--- src/rtl/hb_detect.sv ---
// rtl/hb_detect.sv - ECG heartbeat detector with adaptive threshold and RR interval
module hb_detect #(
  parameter logic [11:0] THRESH_MIN = 12'd1024,
  parameter logic [11:0] HYST       = 12'd64,
  parameter logic [8:0]  REFRACTORY = 9'd100,
  parameter logic [7:0]  MAX_TRACK  = 8'd40,
  parameter logic [11:0] AVG_INIT   = 12'd2048
) (
  input  logic        clock,
  input  logic        reset_n,
  input  logic        sample_valid,
  input  logic [11:0] sample,
  output logic        heartbeat_detect,
  output logic [15:0] rr_interval,
  output logic        rr_valid,
  output logic [11:0] threshold,
  output logic [15:0] beat_count
);

  typedef enum logic [1:0] {
    ARMED   = 2'd0,
    TRACK   = 2'd1,
    REFRACT = 2'd2
  } state_t;

  state_t      state_q, state_d;
  logic [11:0] avg_q;
  logic [11:0] peak_q, peak_d;
  logic [7:0]  track_cnt_q, track_cnt_d;
  logic [8:0]  refr_cnt_q, refr_cnt_d;
  logic [15:0] since_cnt_q;
  logic        first_q;
  logic        beat;

  logic [13:0] thr_sum;
  logic [12:0] avg_sum;
  logic [11:0] avg_next;
  logic [15:0] since_inc;
  logic [7:0]  track_cnt_inc;
  logic        fall_hit;

  // Threshold is 3/4 of the running peak average, floored at THRESH_MIN.
  assign thr_sum   = {3'b000, avg_q[11:1]} + {4'b0000, avg_q[11:2]};
  assign threshold = (thr_sum[13:12] != 2'b00) ? 12'hFFF :
                     (thr_sum[11:0] > THRESH_MIN) ? thr_sum[11:0] : THRESH_MIN;

  // Average moves 1/8 of the way towards the peak that just produced a beat.
  assign avg_sum  = {1'b0, avg_q} - {4'b0000, avg_q[11:3]} + {4'b0000, peak_d[11:3]};
  assign avg_next = avg_sum[12] ? 12'hFFF : avg_sum[11:0];

  assign since_inc     = (since_cnt_q == 16'hFFFF) ? 16'hFFFF : since_cnt_q + 16'd1;
  assign track_cnt_inc = track_cnt_q + 8'd1;
  // A confirmed fall needs the peak to be at least HYST so the subtraction cannot wrap.
  assign fall_hit      = (peak_q >= HYST) && (sample < (peak_q - HYST));

  // Next-state and beat decision, evaluated only for qualified samples.
  always_comb begin
    state_d     = state_q;
    peak_d      = peak_q;
    track_cnt_d = track_cnt_q;
    refr_cnt_d  = refr_cnt_q;
    beat        = 1'b0;
    if (sample_valid) begin
      case (state_q)
        ARMED: begin
          if (sample > threshold) begin
            state_d     = TRACK;
            peak_d      = sample;
            track_cnt_d = 8'd1;
          end
        end
        TRACK: begin
          if (sample >= peak_q) peak_d = sample;
          track_cnt_d = track_cnt_inc;
          if (fall_hit || (track_cnt_inc >= MAX_TRACK)) begin
            beat       = 1'b1;
            state_d    = REFRACT;
            refr_cnt_d = REFRACTORY;
          end
        end
        REFRACT: begin
          if (refr_cnt_q <= 9'd1) begin
            state_d    = ARMED;
            refr_cnt_d = 9'd0;
          end else begin
            refr_cnt_d = refr_cnt_q - 9'd1;
          end
        end
        default: state_d = ARMED;
      endcase
    end
  end

  // State, tracking counters, running average and registered beat outputs.
  always_ff @(posedge clock or negedge reset_n) begin
    if (!reset_n) begin
      state_q          <= ARMED;
      avg_q            <= AVG_INIT;
      peak_q           <= 12'd0;
      track_cnt_q      <= 8'd0;
      refr_cnt_q       <= 9'd0;
      since_cnt_q      <= 16'd0;
      first_q          <= 1'b1;
      heartbeat_detect <= 1'b0;
      rr_valid         <= 1'b0;
      rr_interval      <= 16'd0;
      beat_count       <= 16'd0;
    end else begin
      heartbeat_detect <= beat;
      rr_valid         <= beat && !first_q;
      state_q          <= state_d;
      peak_q           <= peak_d;
      track_cnt_q      <= track_cnt_d;
      refr_cnt_q       <= refr_cnt_d;
      if (sample_valid) begin
        since_cnt_q <= beat ? 16'd0 : since_inc;
      end
      if (beat) begin
        avg_q      <= avg_next;
        beat_count <= beat_count + 16'd1;
        first_q    <= 1'b0;
        // The first beat has no predecessor, so there is no interval to report.
        if (!first_q) rr_interval <= since_inc;
      end
    end
  end

endmodule

--- config.mk ---
export PLATFORM = asap7
export DESIGN_NAME = hb_detect
export DESIGN_NICKNAME = d
export VERILOG_FILES = /design/src/rtl/hb_detect.sv
export SDC_FILE = /design/constraint.sdc
export NUM_CORES = 1
export LEC_CHECK = 0
export BUFFER_PORTS_ARGS = -buffer_cell BUFx4_ASAP7_75t_R
export CAP_MARGIN = 20
export CORE_MARGIN = 1
export CORE_UTILIZATION = 40
export CORNER = TC
export DETAILED_ROUTE_END_ITERATION = 16
export GPL_ROUTABILITY_DRIVEN = 0
export SYNTH_ARGS = -nofsm -noshare
export SYNTH_HDL_FRONTEND = slang
export SYNTH_SLANG_ARGS = --single-unit
export TNS_END_PERCENT = 1
--- constraint.sdc ---
# times in ps, capacitances in fF
create_clock -name clock -period 1080 [get_ports clock]
set_clock_uncertainty 15 [all_clocks]
set_input_delay 108 -clock clock [delete_from_list [all_inputs] [get_ports clock]]
set_output_delay 108 -clock clock [all_outputs]
set_load 5 [all_outputs]
==> results.tsv, run 1 <==
stage	metric	value	unit
outcome	status	complete, no violations	
routing	top_layer	M5	
routing	vias_per_cell	7.29	
grt	track_usage	0.0792	
sta	rsz0062_at_grt	false	
setup_path	path_class	flop to flop	
routing	drt-total-wl	2140	um
synthesis	ys_seq_elements	94	
routing	drc	0	
setup_path	crit_fanout	12	
sta	setup_viol	0	
final_layout	syn2layout_area_growth	12.8	%
clock_network	root_buffer	BUFx4	
grt	grt_overflow	0	
final_layout	drive_gt1_frac	0.363	
sta	max-slew-margin-rel	0.416	
clock_network	cts_setup_buffers	0	
worst_hold_path	holdCritPathClass	primary input to asynchronous set/reset pin	
setup_path	crit_family	adder cells	
setup_path	path_common_cell	MAJx2	
setup_path	crit_buf_inv	4	
routing	route.m4.wl	143	um
setup_path	crit_required	1116	ps
synthesis	synth_cell_types	42	
die	core	257	um^2
setup_path	cp-end-kind	flop	
sta	tightest_slew	187	ps
die	ioPinCount	61	
final_layout	final_area	119	um^2
sta	fmax	963	MHz
clock_network	cts_buffers	9	
sta	tns	0	ps
final_layout	regArea	35.6	um^2
synthesis	syn_inst	782	
power	max-vdd-ir-drop	2510	uV
synthesis	ys_warn_count	1	
placed_design	pre_cts_ws	51.9	ps
sta	worst_slack	41.3	ps
die	dieArea	332	um^2
final_layout	fin_util	0.461	
routing	drt-initial-drc-count	259	
routing	num_vias	7586	
clock_network	clkSinkCount	94	
clock_network	cts_tree	built	
setup_path	r2r_slack	41	ps
setup_path	start_kind	flop	
grt	grt_max_degree	53	
synthesis	ys_seq_area_frac	0.339	
routing	drtAntennaViolNets	0	
setup_path	cp_slowest_cell	DFFASRHQNx1	
grt	grt_pass1_wl	3390	um
power	p_leak	84.6	nW
sta	whs	32.1	ps
flow_run	max_cap_violations	0	
power	powerDensity	8460	nW/um^2
synthesis	syn_avg_cell_area	0.134	um^2
placed_design	dpl-instance-area	117	um^2
synthesis	syn_area	105	um^2
die	fp-row-count	59	
final_layout	antennaDiodeCount	0	
setup_path	cp-startpoint	avg_q[6]	
placed_design	port_buffers	60	
sta	slew_viol_final	0	
routing	wl_m3	1080	um
sta	timing.final.crit_share	0.962	
synthesis	synthFlopType	DFFASRHQNx1	
clock_network	cts_buffer_depth	2	
die	die_w	18.2	um
setup_path	crit_path_end	avg_q[9]	
clock_network	clk_latency	69	ps
clock_network	cts_hold_buf	0	
die	start_util	0.409	
clock_network	cts_resized	0	
setup_path	path_depth	29	
clock_network	clk_pin_slew	28	ps
setup_path	slowest_delay	106	ps
placed_design	hpwl	1580	um
grt	grt_pass1_vias	6896	
setup_path	regToRegStartpoint	avg_q[6]	
setup_path	r2r_cells	29	
final_layout	nets	942	
sta	finalHoldViolations	0	
final_layout	multi_input_area	61.6	um^2
die	dieHeight	18.2	um
routing	wl_per_cell	2.06	um
sta	period_needed	1039	ps
final_layout	fillers	1405	
routing	drt_first_pass_iters	4	
routing	wirelength_m2	868	um
setup_path	r2r-end	avg_q[9]	
setup_path	cp.arrival	1075	ps
synthesis	async_flop_share	1.00	
clock_network	cts-htree-levels	3	
[worst reg2reg max path: cells and delay by family, from the launching register on]
kind | cells | stage delay, ps
buf+inv | 4 | 109
fa+ha+maj | 8 | 292
compound gates | 7 | 191
flops | 1 | 106
simple gates | 8 | 242
xor+xnor | 2 | 69
[sequential cells by signal, indices dropped and copies added (netlist names), 2 cells and up]
| name | count |
|---|---|
| rr_interval | 16 |
| beat_count | 16 |
| track_cnt_q | 8 |
| since_cnt_q | 16 |
| avg_q | 12 |
| state_q | 2 |
| peak_q | 12 |
| refr_cnt_q | 9 |
[power by group]
part | leakage (nW) | total (mW) | switching, mW | internal [mW]
clock network | 2.06 | 0.0613 | 0.0386 | 0.0228
logic | 66.6 | 0.738 | 0.354 | 0.383
registers | 15.9 | 0.205 | 0.0555 | 0.150
[layout by cell type, fill, tap and decap left out, types with 4 or more instances in the layout]
cell type / n
AND2x2: 32
AND3x1: 25
AND4x1: 5
AO21x1: 71
AO221x1: 5
AO32x1: 7
AOI211x1: 6
AOI21x1: 27
AOI22x1: 6
BUFx3: 17
BUFx4: 69
DFFASRHQNx1: 94
FAx1: 10
INVx1: 91
INVx2: 6
MAJx2: 17
NAND2x1: 25
NOR2x1: 30
NOR3x1: 5
OA211x2: 23
OA21x2: 56
OA22x2: 14
OAI21x1: 23
OR2x2: 28
OR3x1: 26
OR4x1: 19
OR5x1: 4
TIEHIx1: 94
XNOR2x2: 44
XOR2x2: 15
[layer usage]
metal	GRT usage	up-vias
M1	-	2847
M2	0.188	4369
M3	0.163	318
M4	0.0189	52
M5	0.0166	0
M6	0	0
M7	0	-
[synth_stat cells, drive strengths merged (25+ instances only)]
master     instances  area [um^2]
INV               97         4.33
XNOR2             46         7.41
NOR2              30         2.62
OR3               26         2.27
NAND2             25         2.19
DFFASRHQN         94         35.6
AND2              32         2.80
OR2               28         2.45
BUF               46         3.54
AOI21             27         3.15
AO21              71         6.21
AND3              25         2.19
OA21              56         5.72
[cell type report]
class                   count  area share
well taps                 118      0.0290
flip-flops and latches     94       0.300
tie cells                  94      0.0347
multi-input cells         544       0.519
inverters                  97      0.0365
clock inverters             5     0.00602
repair buffers             77      0.0641
clock buffers              11      0.0101
[worst min path at each step]
stage,to,cells after the start
after floorplan,refr_cnt_q[8],1
after detailed placement,refr_cnt_q[8],1
final,beat_count[8],1
after CTS,beat_count[8],1
after global routing,beat_count[8],1
after global placement,refr_cnt_q[8],1
[cells by family after synthesis]
family                   Yosys count  share of synthesized area
XOR/XNOR                          61                     0.0933
AO/OA/AOI/OAI                    251                      0.269
other                              1                   0.000416
AND/OR/NAND/NOR                  205                      0.183
adder cells (fa/ha/maj)           27                     0.0406
buffers and inverters            143                     0.0749
flip-flops                        94                      0.339
[stage by stage]
| step | std cells | power [mW] |
|---|---|---|
| finish | 1040 | 1.00 |
| global route | 1040 | 1.04 |
| global placement | 1024 | 0.945 |
| floorplan | 875 | 0.840 |
| detailed placement | 1024 | 0.946 |
| CTS | 1040 | 1.01 |
No activity file was read; power rests on OpenSTA's default activity.
==> run 2: changes to the inputs <==
- SETUP_SLACK_MARGIN: unset -> 50.0
==> run 2 against run 1 <==
Compared with the run above:
- wire length unchanged
- final cell count up 1.6%
- hold slack worse by 0.44 ps
- sequential share of layout area down 0.48 points
- clock-buffer cell count unchanged
- worst setup slack better by 45 ps
==> results.tsv, run 2 (synthesis results as in run 1) <==
stage	metric	value	unit	change
sta	period_needed	993	ps	was 1039 ps
final_layout	reg_top3	beat_count: 16 flops, rr_interval: 16 flops, since_cnt_q: 16 flops		unchanged
die	start_util	0.409		unchanged
placed_design	place_inst	1024		unchanged
die	die_w	18.2	um	unchanged
routing	vias_per_cell	7.22		was 7.29
sta	slew_viol_final	0		unchanged
placed_design	port_buffers	60		unchanged
setup_path	path_depth	29		unchanged
flow_run	max_cap_violations	0		unchanged
clock_network	cts_buffers	9		unchanged
routing	drt-initial-drc-count	218		was 259
power	p_seq_frac	0.188		was 0.204
setup_path	slowest_delay	75	ps	was 106 ps
final_layout	nets	959		was 942
die	dieArea	332	um^2	unchanged
sta	fmax	1010	MHz	was 963 MHz
clock_network	cts_buffer_depth	2		unchanged
setup_path	path_common_cell	MAJx2		unchanged
setup_path	cp-end-kind	flop		unchanged
clock_network	root_buffer	BUFx4		unchanged
placed_design	dpl-instance-area	117	um^2	unchanged
grt	grt_pass1_vias	6920		was 6,896
outcome	status	complete, no violations		unchanged
sta	setup_viol	0		unchanged
clock_network	cts_tree	built		unchanged
routing	drtAntennaViolNets	0		unchanged
setup_path	cp_slowest_cell	FAx1		was DFFASRHQNx1
setup_path	regToRegStartpoint	avg_q[7]		was avg_q[6]
final_layout	antennaDiodeCount	0		unchanged
setup_path	cp.arrival	1029	ps	was 1075 ps
routing	num_vias	7634		was 7,586
final_layout	final_cell_mix	DFFASRHQNx1 (94), TIEHIx1 (94), INVx1 (91)		unchanged
setup_path	r2r_cells	29		unchanged
setup_path	crit_required	1116	ps	about the same
die	dieHeight	18.2	um	unchanged
sta	finalHoldViolations	0		unchanged
final_layout	instances_no_fill	1057		was 1,040
sta	max-slew-margin-rel	0.413		was 0.416
setup_path	start_kind	flop		unchanged
grt	grt_pass1_wl	3400	um	was 3390 um
placed_design	hpwl	1580	um	unchanged
grt	grt_overflow	0		unchanged
final_layout	drive_gt1_frac	0.377		was 0.363
setup_path	crit_path_end	avg_q[9]		unchanged
clock_network	cts-htree-levels	3		unchanged
power	p_leak	87.3	nW	was 84.6 nW
final_layout	fin_util	0.469		was 0.461
setup_path	crit_family	adder cells		unchanged
sta	tns	0	ps	unchanged
die	fp-row-count	59		unchanged
power	power.switching	0.451	mW	was 0.448 mW
power	p_sw_frac	0.442		was 0.446
final_layout	final_area	121	um^2	was 119 um^2
grt	grt_max_degree	53		unchanged
routing	drc	0		unchanged
sta	timing.final.crit_share	0.920		was 0.962
setup_path	r2r-end	avg_q[9]		unchanged
grt	track_usage	0.0793		was 0.0792
routing	drt-total-wl	2140	um	unchanged
routing	wl_per_cell	2.03	um	was 2.06 um
setup_path	crit_fanout	13		was 12
power	comb_power_share	0.752		was 0.735
clock_network	clk_latency	69	ps	about the same
power	pwr-share-clk	0.060		was 0.061
sta	rsz0062_at_grt	false		unchanged
power	powerDensity	8470	nW/um^2	was 8460 nW/um^2
sta	tightest_slew	188	ps	was 187 ps
routing	drt_first_pass_iters	4		unchanged
power	p_int	0.570	mW	was 0.556 mW
clock_network	clk_pin_slew	31	ps	was 28 ps
setup_path	r2r_slack	87	ps	was 41 ps
die	core	257	um^2	unchanged
sta	whs	31.7	ps	was 32.1 ps
setup_path	crit_buf_inv	5		was 4
worst_hold_path	holdCritPathClass	primary input to asynchronous set/reset pin		unchanged
setup_path	path_class	flop to flop		unchanged
final_layout	syn2layout_area_growth	14.7	%	was 12.8%
setup_path	cp-startpoint	avg_q[7]		was avg_q[6]
clock_network	clkSinkCount	94		unchanged
power	max-vdd-ir-drop	2670	uV	was 2510 uV
die	ioPinCount	61		unchanged
-- run 2: cell count changes in the layout (fill, tap and decap cells not counted) --
cell,before,now
AO21x1,71,69
BUFx6f,0,7
BUFx3,17,27
AO21x2,0,2
-- run 2: cell type report --
cell class                      count  area, um^2
Clock buffer                       11        1.20
Tap cell                          118        3.44
Sequential cell                    94        35.6
Clock inverter                      5       0.714
Multi-Input combinational cell    544        61.6
Fill cell                        1414         137
Inverter                           97        4.33
Tie cell                           94        4.11
Timing Repair Buffer               94        9.51
-- run 2: worst min-delay path by stage --
stage	from	to	slack, ps	cells past startpoint
final	reset_n	beat_count[8]	32	1
after global routing	reset_n	beat_count[8]	35	1
after CTS	reset_n	beat_count[8]	38	1
after detailed placement	refr_cnt_q[8]	refr_cnt_q[8]	40	1
after global placement	refr_cnt_q[8]	refr_cnt_q[8]	40	1
after floorplan	refr_cnt_q[8]	refr_cnt_q[8]	38	1
-- run 2: metal layers --
metal	routed length [um]	vias to the layer above	track usage
M1	-	2881	-
M2	867	4372	0.188
M3	1080	329	0.163
M4	145	52	0.0189
M5	52	0	0.0166
M6	0	0	0
M7	0	-	0
-- run 2: timing repair --
| item | 4_1_cts | 5_1_grt |
|---|---|---|
| cloned | 0 | 0 |
| endpoints found under the setup margin | 1 | 2 |
| hold endpoints to repair | 0 | 0 |
| pin swaps | 0 | 2 |
| hold buffers | 0 | 0 |
| resized for setup | 0 | 2 |
| setup buffers | 6 | 11 |
-- run 2: worst reg2reg max path, delay by kind of cell (launching register included) --
family / cells / stage delay, ps
adder cells (fa/ha/maj): 8 / 285
AND/OR/NAND/NOR: 7 / 226
AO/OA/AOI/OAI: 6 / 170
buffers and inverters: 5 / 117
XOR/XNOR: 3 / 99
flip-flops: 1 / 65
-- run 2: metrics by stage --
stage	total power, mW	setup slack [ps]
after floorplan	0.840	81.7
after global placement	0.945	60.3
after detailed placement	0.946	51.9
after CTS	1.01	52.2
after global routing	1.06	57.9
final	1.02	86.8
-- run 2: power by group through the flow --
stage | combinational [mW] | clock, mW | sequential (mW)
3_5_place_dp | 0.737 | 0 | 0.208
2_1_floorplan | 0.652 | 0 | 0.188
4_1_cts | 0.749 | 0.0628 | 0.202
5_1_grt | 0.800 | 0.0657 | 0.195
6_report | 0.769 | 0.0612 | 0.192
3_3_place_gp | 0.737 | 0 | 0.208
